===== src/rtl/mont_r_setup.sv =====
// -----------------------------------------------------------------------------
// mont_r_setup
//   Iterative Montgomery precompute unit. For an odd modulant n and
//   R = 2^DATA_WIDTH it produces
//     r_div_two = 2^(DATA_WIDTH-1) mod n
//     r_squared = 2^(2*DATA_WIDTH) mod n
//   It works by repeated modular doubling of an accumulator that starts at
//   2^0 mod n. The accumulator is tapped after DATA_WIDTH-1 and 2*DATA_WIDTH
//   doublings. The done flag rises 2*DATA_WIDTH edges after the start-accept edge.
//
// Optional feature (macro MONT_RSETUP_NPRIME_EN):
//   Defined   - a Hensel-lifting lane runs during the first DATA_WIDTH RUN
//               cycles and produces n_prime = -n^-1 mod 2^DATA_WIDTH.
//   Undefined - o_n_prime is tied to 0. Ports and latency are unchanged.
//
// Ports
//   i_clk        rising-edge clock
//   i_rst_n      asynchronous reset, active low
//   i_start      request, sampled only in IDLE/DONE
//   i_modulant   n, captured on the accept edge
//   o_r_div_two  2^(DATA_WIDTH-1) mod n
//   o_r_squared  2^(2*DATA_WIDTH) mod n
//   o_n_prime    -n^-1 mod 2^DATA_WIDTH (0 when the lane is not built)
//   o_busy       high while running
//   o_done       sticky completion, cleared by the next accepted start
//   o_error      sticky, set when the captured n is even
// -----------------------------------------------------------------------------
module mont_r_setup #(
    parameter int DATA_WIDTH = 8
) (
    input  logic                  i_clk,
    input  logic                  i_rst_n,
    input  logic                  i_start,
    input  logic [DATA_WIDTH-1:0] i_modulant,
    output logic [DATA_WIDTH-1:0] o_r_div_two,
    output logic [DATA_WIDTH-1:0] o_r_squared,
    output logic [DATA_WIDTH-1:0] o_n_prime,
    output logic                  o_busy,
    output logic                  o_done,
    output logic                  o_error
);

    localparam int CW = $clog2(2*DATA_WIDTH+1);
    localparam logic [CW-1:0] C_HALF = CW'(DATA_WIDTH-1);
    localparam logic [CW-1:0] C_W    = CW'(DATA_WIDTH);
    localparam logic [CW-1:0] C_END  = CW'(2*DATA_WIDTH);

    typedef enum logic [1:0] {S_IDLE, S_RUN, S_DONE} state_t;

    state_t                r_state;
    logic [DATA_WIDTH-1:0] r_acc;
    logic [DATA_WIDTH-1:0] r_n;
    logic [CW-1:0]         r_cnt;
    logic [DATA_WIDTH-1:0] r_r_div_two;
    logic [DATA_WIDTH-1:0] r_r_squared;
    logic                  r_busy;
    logic                  r_done;
    logic                  r_error;

    logic                  w_ge;
    logic [DATA_WIDTH-1:0] w_sh_lo;
    logic [DATA_WIDTH-1:0] w_dbl;
    logic [CW-1:0]         w_cnt_nxt;

    // Modular doubling. The compare needs the full (W+1)-bit shifted value.
    // Because acc < n, the difference always fits in W bits, so the subtraction
    // is done on the low W bits with wrap-around.
    assign w_ge      = {r_acc, 1'b0} >= {1'b0, r_n};
    assign w_sh_lo   = {r_acc[DATA_WIDTH-2:0], 1'b0};
    assign w_dbl     = w_ge ? (w_sh_lo - r_n) : w_sh_lo;
    assign w_cnt_nxt = r_cnt + CW'(1);

    always_ff @(posedge i_clk or negedge i_rst_n) begin
        if (!i_rst_n) begin
            r_state     <= S_IDLE;
            r_acc       <= '0;
            r_n         <= '0;
            r_cnt       <= '0;
            r_r_div_two <= '0;
            r_r_squared <= '0;
            r_busy      <= 1'b0;
            r_done      <= 1'b0;
            r_error     <= 1'b0;
        end else begin
            case (r_state)
                S_IDLE, S_DONE: begin
                    if (i_start) begin
                        r_r_div_two <= '0;
                        r_r_squared <= '0;
                        if (i_modulant[0]) begin
                            r_n     <= i_modulant;
                            // n == 1: every residue is 0, so start the chain at 0
                            r_acc   <= (i_modulant == DATA_WIDTH'(1)) ? '0 : DATA_WIDTH'(1);
                            r_cnt   <= '0;
                            r_busy  <= 1'b1;
                            r_done  <= 1'b0;
                            r_error <= 1'b0;
                            r_state <= S_RUN;
                        end else begin
                            // even modulant: finish at once with an error
                            r_busy  <= 1'b0;
                            r_done  <= 1'b1;
                            r_error <= 1'b1;
                            r_state <= S_DONE;
                        end
                    end
                end
                S_RUN: begin
                    r_acc <= w_dbl;
                    r_cnt <= w_cnt_nxt;
                    if (w_cnt_nxt == C_HALF)
                        r_r_div_two <= w_dbl;
                    if (w_cnt_nxt == C_END) begin
                        r_r_squared <= w_dbl;
                        r_done      <= 1'b1;
                        r_busy      <= 1'b0;
                        r_state     <= S_DONE;
                    end
                end
                default: r_state <= S_IDLE;
            endcase
        end
    end

    assign o_r_div_two = r_r_div_two;
    assign o_r_squared = r_r_squared;
    assign o_busy      = r_busy;
    assign o_done      = r_done;
    assign o_error     = r_error;

`ifdef MONT_RSETUP_NPRIME_EN
    // Hensel lane: bit i of x is fixed on RUN cycle i (i = old cnt). It shares
    // the RUN timeline, so it adds no latency.
    logic                  w_accept;
    logic [DATA_WIDTH:0]   r_s;
    logic [DATA_WIDTH-1:0] r_x;
    logic [DATA_WIDTH-1:0] r_n_prime;
    logic [DATA_WIDTH:0]   w_s_add;
    logic [DATA_WIDTH:0]   w_s_nxt;
    logic [DATA_WIDTH-1:0] w_x_nxt;

    assign w_accept = i_start && ((r_state == S_IDLE) || (r_state == S_DONE));
    // s <= n holds throughout, so s + n fits in W+1 bits
    assign w_s_add  = r_s[0] ? (r_s + {1'b0, r_n}) : r_s;
    assign w_s_nxt  = w_s_add >> 1;

    always_comb begin
        w_x_nxt = r_x;
        for (int i = 0; i < DATA_WIDTH; i++)
            if ((r_cnt == CW'(i)) && r_s[0])
                w_x_nxt[i] = 1'b1;
    end

    always_ff @(posedge i_clk or negedge i_rst_n) begin
        if (!i_rst_n) begin
            r_s       <= '0;
            r_x       <= '0;
            r_n_prime <= '0;
        end else if (w_accept) begin
            r_s       <= {{DATA_WIDTH{1'b0}}, 1'b1};
            r_x       <= '0;
            r_n_prime <= '0;
        end else if ((r_state == S_RUN) && (r_cnt < C_W)) begin
            r_s <= w_s_nxt;
            r_x <= w_x_nxt;
            if (w_cnt_nxt == C_W)
                r_n_prime <= w_x_nxt;
        end
    end

    assign o_n_prime = r_n_prime;
`else
    assign o_n_prime = '0;
`endif

endmodule


===== config.mk =====
export PLATFORM = ihp-sg13g2
export DESIGN_NAME = mont_r_setup
export DESIGN_NICKNAME = d
export VERILOG_FILES = /design/src/rtl/mont_r_setup.sv
export SDC_FILE = /design/constraint.sdc
export NUM_CORES = 1
export LEC_CHECK = 0
export ABC_AREA = 0
export BUFFER_PORTS_ARGS = -buffer_cell sg13g2_buf_2
export CORE_ASPECT_RATIO = 0.6
export CORE_MARGIN = 24
export CORE_UTILIZATION = 38
export DETAILED_ROUTE_END_ITERATION = 7
export REMOVE_ABC_BUFFERS = 1
export SLEW_MARGIN = 20
export SYNTH_ARGS = -nofsm -noshare
export SYNTH_HDL_FRONTEND = slang
export SYNTH_SLANG_ARGS = --single-unit

===== constraint.sdc =====
create_clock -name i_clk -period 1.9 [get_ports i_clk]
set_input_delay 0.57 -clock i_clk [delete_from_list [all_inputs] [get_ports i_clk]]
set_output_delay 0.57 -clock i_clk [all_outputs]
set_load 0.005 [all_outputs]

* Word-level counts from Yosys, hierarchy flattened
Cells that the tools add are included.
** Storage, ports and cells
- Register bits :: 42
- Input port bits :: 11
- Output and inout bits :: 27
- Logic and storage cells :: 55
** Operators by class
- Add/subtract/negate cells :: 2
- Magnitude comparators :: 1
- Equal/unequal tests :: 9
- Mux-type cells :: 25
- Reductions and logical operators :: 9
** Operator list (number)
- 8-bit 2-to-1 mux :: 6
- 8-bit case mux with 2 select lines :: 3
- 3-bit AND reduction :: 4
- 5-bit 2-to-1 mux :: 2
- 5-bit case mux with 2 select lines :: 1
- 9-bit by 8-bit >= comparator with 1-bit output :: 1
- 8-bit by 1-bit equality test with 1-bit output, second input constant :: 1
- 2-bit != test, second input constant :: 4
- 8-bit subtractor :: 1
- 1-bit 2-to-1 mux :: 7
- 2-bit 2-to-1 mux :: 3
- 5-bit by 1-bit adder with 5-bit output, second input constant :: 1
- 5-bit by 3-bit equality test with 1-bit output, second input constant :: 1
- 5-bit equality test, second input constant :: 1
- 1-bit case mux with 2 select lines :: 2
- 2-bit case mux with 2 select lines :: 1
- 2-bit AND reduction :: 2
- 2-bit by 1-bit equality test with 1-bit output, second input constant :: 1
- 2-bit equality test, second input constant :: 1
- 2-bit zero test :: 1
- 2-bit nonzero test :: 1
- 2-bit OR reduction :: 1

* Longest topological paths before layout
Gate-level depths: netlist of run 1.
- Word-level depth :: 5
- Mapped depth :: 8
- Gate-level depth less buffers :: 7

* Least setup slack after synthesis of run 1
Ideal clock, no wire load.
- Path kind :: input-to-reg
- Start :: input i_start
- End :: register r_n[6]
- Setup time :: 0.122 ns
- Arrival time :: 1.255 ns
- Data required time :: 1.778 ns
- Slack :: 0.523 ns
- Stages on the path :: 5
- Buffers on the path :: 2
- Path through :: nor2b_1 and2_1 buf_1 buf_1 mux2_1
** On the way
- Cells in the longest elaborated chain, start to end :: 1
** Ends and longest elaborated chain
- start, declared :: line 33 : input logic i_start,
- 3-bit AND reduction (no line)
- end signal, assigned :: line 91 : r_n <= i_modulant;
- end, declared :: line 52 : logic [DATA_WIDTH-1:0] r_n;
Every way passes these cells.
A chain may end at the register's enable or synchronous reset.

* Worst setup path after layout of run 1
- Start :: register r_n[6]
- End :: register r_acc[1]
** On the way
- Cells in the longest elaborated chain, start to end :: 3
** Ends and longest elaborated chain
- 9-bit by 8-bit >= comparator with 1-bit output :: line 68 : assign w_ge = {r_acc, 1'b0} >= {1'b0, r_n};
- 8-bit 2-to-1 mux :: line 70 : assign w_dbl = w_ge ? (w_sh_lo - r_n) : w_sh_lo;
- 8-bit case mux with 2 select lines :: line 85 : case (r_state)
- end signal, assigned :: line 93 : r_acc <= (i_modulant == DATA_WIDTH'(1)) ? '0 : DATA_WIDTH'(1);
- end signal, assigned :: line 109 : r_acc <= w_dbl;
- end, declared :: line 51 : logic [DATA_WIDTH-1:0] r_acc;
Every way passes these cells.

==> metrics.yaml, run 1 <==
status: "completed"
drive_gt1_share_pct: 17.5
crit_buf_inv: 0
io_pins: 38
cts.sink_count: 42
cts_buffers: 9
floorplan.rows: 20
cts_root_buf: "buf_4"
hold_path_class: "flop to flop"
drt_iter0_drc: 115
synth_mux_area_share_pct: 6.34
reg2regPathDepth: 7
pre_cts_ws_ps: 384
routed_wl_um: 7410
critPathKind: "flop to flop"
h-tree-depth: 3
max_slew_margin_pct: 81.5
synth-main-ff-cell: "dfrbpq_1"
ys_warn_count: 1
place_congestion: 0.505
metal4_length_um: 26
r2r_start: "r_n[6]$_DFFE_PN0P_"
whs_path_depth: 2
hpwl_um: 5940
fill_cells: 602
cts_setup_buffers: 0
synthXorXnorAreaFrac_pct: 4.71
antenna_found_initial: 0
synth_comb_area_leader: "simple AND/OR/NAND/NOR gates"
track_usage_pct: 4.64
layout_commonest_cell: "dfrbpq_1"
syn_inst: 234
wl_metal2_um: 3540
vias: 1717
cts_tree: "done"
antennaDiodeCount: 0
initial_utilization_pct: 40.0
place_area_um2: 4310
r2r_slack_ps: 420
layout_common_cells: "42 x dfrbpq_1, 31 x buf_2, 30 x o21ai_1"
ys_ff_latch: 42
min_period_over_period_pct: 77.9
synth-compound-area-share_pct: 11.5
cp-end-kind: "flop"
grt_pass1_vias: 1945
slew_viol_final: 0
period_minus_slack_ps: 1480
power_mw: 3.16
dpl.cell_count: 271
cp_cell_sequence: "xnor2_1 > and3_1 > nand4_1 > and4_1 > nor3_2 > xor2_1 > a21o_1"
clockBufferDepth: 2
syn_area_um2: 4010
port_buffers: 29
viasPerCell: 6.00
worst_slack_ps: 420
final_area_um2: 4480
tns_ps: 0
cp-start-kind: "flop"
firstDrtPassIters: 4
drv_fanout: 0
power.density_nw_per_um2: 707
nWellTaps: 0
core_um2: 10000
clock.fmax_ghz: 0.675
cp_max_fo: 8
seq_area_frac_synth_pct: 51.4
syn_avg_cell_area_um2: 17.1
drv_cap: 0
postCtsHoldBufs: 0
crit_arrival_ps: 1600
p_leak_nw: 368
ys_types: 30
dieArea_um2: 23000
instances_no_fill: 286
path_clk_slew_ps: 40
crit_family: "simple AND/OR/NAND/NOR gates"
finClkSkew_ps: 3.09
route.metal3.wl_um: 3850
drc_errors: 0
antenna_left: 0
cp_slowest_cell: "dfrbpq_1"
setup_violations: 0
routedWlPerCell_um: 25.9
grt_pass1_wl_um: 12100
rsz0062_at_grt: "no"
cp_slowest_stage_delay_ps: 280
fin_nets: 293
clock_latency_ps: 230
area_delta_synth_final_pct: 11.7
grt-ovfl-total: 0
vdd_drop_max_uv: 12500
whs_endpoint: "o_r_div_two[5]$_DFFE_PN0P_"
die_h_um: 128
r2r_end: "r_acc[1]$_DFFE_PN0P_"
hold_violations: 0
synth-simple-area-share_pct: 21.3
grt_start_max_net_pins: 9
worstHoldStart: "o_r_div_two[5]$_DFFE_PN0P_"
cts_resized: 0
tightest_slew_ps: 464
dieWidth_um: 181
cp_data_required_time_ps: 2020
## synth_stat cells (2+ instances only)
cell,count,area share (%)
a21oi_1,12,2.7
o21ai_1,30,6.8
nand2b_1,3,0.68
nor3_1,3,0.68
and3_1,2,0.63
nor2b_1,8,1.8
a21o_1,4,1.3
nand4_1,2,0.54
inv_1,9,1.2
nand2_1,24,4.3
nor3_2,7,2.9
and2_1,8,1.8
xnor2_1,10,3.6
a221oi_1,2,0.72
nor2_1,11,2.0
mux2_1,14,6.3
dfrbpq_1,42,51
buf_1,14,2.5
nand3_1,16,3.6
xor2_1,3,1.1
## cell type report
class | count | area [um2] | area share, %
Sequential cell | 42 | 2060 | 46.0
Multi-Input combinational cell | 166 | 1760 | 39.3
Timing Repair Buffer | 46 | 390 | 8.72
Inverter | 9 | 49.0 | 1.09
Tie cell | 8 | 58.1 | 1.30
Clock inverter | 6 | 32.7 | 0.730
Clock buffer | 9 | 131 | 2.92
## metal layers
layer / share of wire [%] / up-vias / GRT usage (%)
Metal2: 48 / 785 / 10.1
Metal5: 0 / - / 0
Metal4: 0.35 / 0 / 0
Metal3: 52 / 11 / 8.63
Metal1: - / 921 / -
## power breakdown
group          total, mW  internal (mW)  switching, mW
Sequential          1.68           1.53          0.150
Clock              0.393          0.183          0.209
Combinational       1.09          0.485          0.602
Total               3.16           2.20          0.961
## registers in the layout (all words and copies together) (netlist names)
name,flops
o_r_div_two,8
o_r_squared,8
o_busy,1
o_error,1
r_acc,8
r_n,8
r_state,2
r_cnt,5
o_done,1
## how the worst max path moves through the flow
stage                                    start                          to  slack (ps)  depth (start not counted)
after global routing      r_acc[0]$_DFFE_PN0P_  o_r_div_two[6]$_DFFE_PN0P_         260                          7
after CTS                   r_n[6]$_DFFE_PN0P_        r_acc[1]$_DFFE_PN0P_         420                          7
final                       r_n[6]$_DFFE_PN0P_        r_acc[1]$_DFFE_PN0P_         420                          7
after global placement                 i_start        r_cnt[2]$_DFFE_PN0P_         430                          7
after detailed placement               i_start        r_cnt[2]$_DFFE_PN0P_         380                          7
after floorplan                        i_start        r_cnt[2]$_DFFE_PN0P_         470                          5
## worst min-delay path: stages, from the launching register on
cell,delay [ps]
dfrbpq_1,180
nand3_1,40
o21ai_1,40
## logic make-up after synthesis
kind of cell / count (synthesis)
AOI/OAI and AO/OA: 48
xor gates and xnor gates: 13
buffers and inverters: 25
DFF: 42
muxes: 14
other: 1
and+or+nand+nor: 91
## through the flow
stage / utilization [%] / hold WS (ps)
2_1_floorplan: - / 270
3_3_place_gp: 43.1 / 276
3_5_place_dp: 43.1 / 279
4_1_cts: 44.7 / 293
5_1_grt: 44.7 / 306
6_report: 44.7 / 291
Note: power is estimated with default switching activity, not from simulation.
==> run 2, diff against run 1 <==
==> constraint.sdc (replaced) <==
create_clock -name i_clk -period 1.34 [get_ports i_clk]
set_input_delay 0.402 -clock i_clk [delete_from_list [all_inputs] [get_ports i_clk]]
set_output_delay 0.402 -clock i_clk [all_outputs]
set_load 0.005 [all_outputs]
==> run 2 against run 1 <==
  * The run now ends with negative setup slack unresolved
  * Largest cell class unchanged
  * First-iteration DRC count fell by 37%
  * Count of clock-buffer cells in the layout unchanged
  * Largest power group unchanged
  * Sequential share of layout area decreased by 2.3 points
  * Critical endpoint is now r_acc[6]$_DFFE_PN0P_
  * Die area stayed put
  * Maximum frequency up 7.4%
  * Clock power up 41%
  * Hold slack got worse by 3.8 ps
==> metrics.yaml, run 2 (synthesis results as in run 1) <==
status: "finished with violations"
vias: 1859
min_period_over_period_pct: 103
clock_latency_ps: 230
viasPerCell: 5.90
failed_checks: "negative setup slack"
r2r_end: "r_acc[6]$_DFFE_PN0P_"
cp-start-kind: "flop"
worst_slack_ps: -38.8
whs_path_depth: 2
cp_data_required_time_ps: 1450
cts_root_buf: "buf_4"
fin_util_pct: 47.2
floorplan.rows: 20
drt_iter0_drc: 73
drive_gt1_share_pct: 18.4
antenna_found_initial: 0
power.density_nw_per_um2: 1000
drv_fanout: 0
drv_cap: 0
pre_cts_ws_ps: -62.7
worstHoldStart: "o_r_div_two[6]$_DFFE_PN0P_"
rsz0062_at_grt: "yes"
period_minus_slack_ps: 1380
power_mw: 4.73
vdd_drop_max_uv: 7030
cts_tree: "done"
firstDrtPassIters: 4
core_um2: 10000
initial_utilization_pct: 40.0
grt-ovfl-total: 0
grt_start_max_net_pins: 9
setup_violations: 5
area_delta_synth_final_pct: 17.9
routed_wl_um: 8000
hold_violations: 0
fin_nets: 322
die_h_um: 128
dieArea_um2: 23000
hold_path_class: "flop to flop"
cp-end-kind: "flop"
critPathKind: "flop to flop"
dieWidth_um: 181
io_pins: 38
r2r_slack_ps: -40
cts.sink_count: 42
clockBufferDepth: 2
clock.fmax_ghz: 0.725
whs_endpoint: "o_r_div_two[6]$_DFFE_PN0P_"
path_clk_slew_ps: 50
drc_errors: 0
r2r_start: "r_acc[0]$_DFFE_PN0P_"
hpwl_um: 6390
finClkSkew_ps: 5.28
antennaDiodeCount: 0
tightest_slew_ps: 308
crit_arrival_ps: 1490
p_leak_nw: 351
layout_common_cells: "40 x dfrbpq_1, 40 x buf_1, 33 x buf_2"
grt_pass1_wl_um: 13000
tns_ps: -97.6
place_congestion: 0.503
final_area_um2: 4720
antenna_left: 0
h-tree-depth: 3
cp_max_fo: 4
nWellTaps: 0
reg2regPathDepth: 7
track_usage_pct: 5.08
port_buffers: 29
place_area_um2: 4510
max_slew_margin_pct: 87.7
routedWlPerCell_um: 25.4
grt_pass1_vias: 2026
slew_viol_final: 0
cts_buffers: 9
## run 2: cell types whose count changed in the layout (fill, tap and decap cells not counted), moves of 2 or more
cell	change
dfrbpq_2	+2
buf_1	+25
dfrbpq_1	-2
buf_2	+2
## run 2: area by class of cell
class                      instances  area, um2
multi-input combinational        166       1770
clock buffer                       9        131
tie                                8       58.1
timing repair buffer              75        628
fill                             614       5290
clock inverter                     6       32.7
sequential                        42       2060
inverter                           9       49.0
## run 2: worst max path at each step
| stage | start | endpoint | slack [ps] | depth (start not counted) |
|---|---|---|---|---|
| floorplan | r_state[0]$_DFFE_PN0P_ | o_r_div_two[0]$_DFFE_PN0P_ | 30 | 5 |
| global placement | r_acc[0]$_DFFE_PN0P_ | r_acc[1]$_DFFE_PN0P_ | -20 | 7 |
| detailed placement | r_acc[0]$_DFFE_PN0P_ | o_r_div_two[1]$_DFFE_PN0P_ | -60 | 7 |
| CTS | r_acc[0]$_DFFE_PN0P_ | o_r_squared[6]$_DFFE_PN0P_ | -20 | 7 |
| global route | r_acc[2]$_DFFE_PN0P_ | o_r_squared[6]$_DFFE_PN0P_ | -120 | 8 |
| finish | r_acc[0]$_DFFE_PN0P_ | r_acc[6]$_DFFE_PN0P_ | -40 | 7 |
## run 2: worst max-delay path, cell delays in order (launching register included)
cell,delay [ps]
dfrbpq_2,190
nor2b_1,80
or4_1,240
nand3_1,100
mux2_1,180
a221oi_1,160
xnor2_1,200
o21ai_1,100
## run 2: stage by stage
stage	hold WS (ps)	std cells
3_3_place_gp	273	294
2_1_floorplan	270	225
6_report	287	315
5_1_grt	321	315
3_5_place_dp	280	294
4_1_cts	293	313
## run 2: repair_timing
action / 4_1_cts / 5_1_grt
hold buffers: 0 / 0
setup endpoints to repair: 22 / 24
setup buffers: 4 / 2
resized for setup: 3 / 2
pin swaps: 14 / 13
## run 2: power by group
group | switching, mW | internal, mW
Clock | 0.296 | 0.260
Sequential | 0.153 | 2.18
Combinational | 1.01 | 0.833
## run 2: per-layer routing
| layer | vias up | GRT usage, % | wire [um] | part of all wire (%) |
|---|---|---|---|---|
| Metal5 | - | 0 | 0 | 0 |
| Metal4 | 0 | 0 | 78 | 0.97 |
| Metal2 | 848 | 10.7 | 3740 | 47 |
| Metal3 | 23 | 9.68 | 4180 | 52 |
| Metal1 | 988 | - | - | - |
==> run 3, diff against run 2 <==
==> constraint.sdc (replaced) <==
create_clock -name i_clk -period 1.8 [get_ports i_clk]
set_input_delay 0.54 -clock i_clk [delete_from_list [all_inputs] [get_ports i_clk]]
set_output_delay 0.54 -clock i_clk [all_outputs]
set_load 0.005 [all_outputs]
==> run 3 against run 2 <==
  * The flow now finishes without violations
  * Non-clock buffer count down 26
  * First-iteration DRC count up 9.6%
  * Critical path depth unchanged
  * Cell area down 4.5%
  * Maximum frequency down 5.5%
  * Global-route usage down 0.48 points
  * Hold slack better by 3.5 ps
  * Sequential share of layout area up 2.0 points
  * Wire length down 6.9%
  * Sequential cell count unchanged
  * Clock power down 26%
  * Sequential power down 24%
  * Critical path type unchanged
  * Largest power group unchanged
==> metrics.yaml, run 3 (synthesis results as in run 1) <==
tightest_slew_ps: 300
r2r_start: "r_n[2]$_DFFE_PN0P_"
min_period_over_period_pct: 81.1
grt-ovfl-total: 0
dieWidth_um: 181
finClkSkew_ps: 4.81
grt_pass1_wl_um: 11800
max_slew_margin_pct: 88.0
floorplan.rows: 20
cp_slowest_cell: "and4_1"
startpoint: "r_n[2]$_DFFE_PN0P_"
cts_root_buf: "buf_4"
drv_fanout: 0
critPathKind: "flop to flop"
cp_slowest_stage_delay_ps: 300
fin_nets: 296
tns_ps: 0
fill_cells: 607
crit_buf_inv: 0
layout_commonest_cell: "dfrbpq_1"
drv_cap: 0
place_congestion: 0.509
port_buffers: 29
p_leak_nw: 366
track_usage_pct: 4.59
layout_common_cells: "42 x dfrbpq_1, 30 x o21ai_1, 30 x buf_2"
status: "completed"
cts_resized: 0
viasPerCell: 5.96
slew_viol_final: 0
cp-start-kind: "flop"
cts_setup_buffers: 0
hold_violations: 0
drc_errors: 0
final_area_um2: 4510
cp-end-kind: "flop"
io_pins: 38
highest_layer: "Metal4"
antennaDiodeCount: 0
crit_family: "simple AND/OR/NAND/NOR gates"
hold_path_class: "flop to flop"
cts_tree: "done"
period_minus_slack_ps: 1460
wl_metal2_um: 3560
crit_arrival_ps: 1550
path_clk_slew_ps: 40
postCtsHoldBufs: 0
routedWlPerCell_um: 25.8
metal4_length_um: 64
worst_slack_ps: 340
worstHoldStart: "o_r_div_two[3]$_DFFE_PN0P_"
clock.fmax_ghz: 0.685
power_mw: 3.36
cts_buffers: 9
route.metal3.wl_um: 3830
routed_wl_um: 7450
power.density_nw_per_um2: 744
pre_cts_ws_ps: 320
area_delta_synth_final_pct: 12.6
initial_utilization_pct: 40.0
drt_iter0_drc: 80
clockBufferDepth: 2
clock_latency_ps: 230
grt_pass1_vias: 1846
place_area_um2: 4350
cp_max_fo: 7
firstDrtPassIters: 4
cp_data_required_time_ps: 1890
setup_violations: 0
drive_gt1_share_pct: 17.6
vdd_drop_max_uv: 10400
antenna_found_initial: 0
core_um2: 10000
dieArea_um2: 23000
nWellTaps: 0
antenna_left: 0
die_h_um: 128
h-tree-depth: 3
rsz0062_at_grt: "no"
grt_start_max_net_pins: 9
cp_cell_sequence: "nor2b_1 > or4_1 > nand4_1 > and4_1 > nor3_2 > xnor2_1 > o21ai_1"
vias: 1722
hpwl_um: 5890
cts.sink_count: 42
run 3: path summary, 6_finish.rpt:
check | cells after the start | slack, ps | end
min | 2 | 290 | o_r_div_two[3]$_DFFE_PN0P_
min in group asynchronous | 1 | 540 | o_error$_DFFE_PN0P_
max reg2reg | 7 | 340 | r_acc[3]$_DFFE_PN0P_
max | 7 | 340 | r_acc[3]$_DFFE_PN0P_
min reg2reg | 2 | 290 | o_r_div_two[3]$_DFFE_PN0P_
max in group asynchronous | 3 | 810 | r_cnt[1]$_DFFE_PN0P_
run 3: routing by layer:
layer / GRT usage, % / vias to the layer above
Metal1: - / 929
Metal2: 9.84 / 774
Metal3: 8.64 / 19
Metal4: 0 / 0
Metal5: 0 / -
run 3: worst reg2reg max path, stage by stage (launching register included):
cell      delay, ps
dfrbpq_1        240
nor2b_1          60
or4_1           270
nand4_1          90
and4_1          300
nor3_2           90
xnor2_1         160
o21ai_1         120
run 3: where the power goes:
part           internal [mW]  switching [mW]  total (mW)
Sequential              1.62           0.155        1.77
Clock                  0.194           0.219       0.413
Combinational          0.520           0.650        1.17
Total                   2.33            1.02        3.36
run 3: layout make-up:
class | instances | area [um2] | area share (%)
inverters | 9 | 49.0 | 1.09
flip-flops and latches | 42 | 2060 | 45.6
repair buffers | 49 | 425 | 9.41
tie cells | 8 | 58.1 | 1.29
clock buffers | 9 | 131 | 2.90
clock inverters | 6 | 32.7 | 0.724
multi-input cells | 166 | 1760 | 39.0
run 3: through the flow:
step	util (%)	cells	hold WS, ps
floorplan	-	225	270
global placement	43.4	274	277
detailed placement	43.4	274	280
CTS	45.0	289	295
global route	45.0	289	309
finish	45.0	289	291
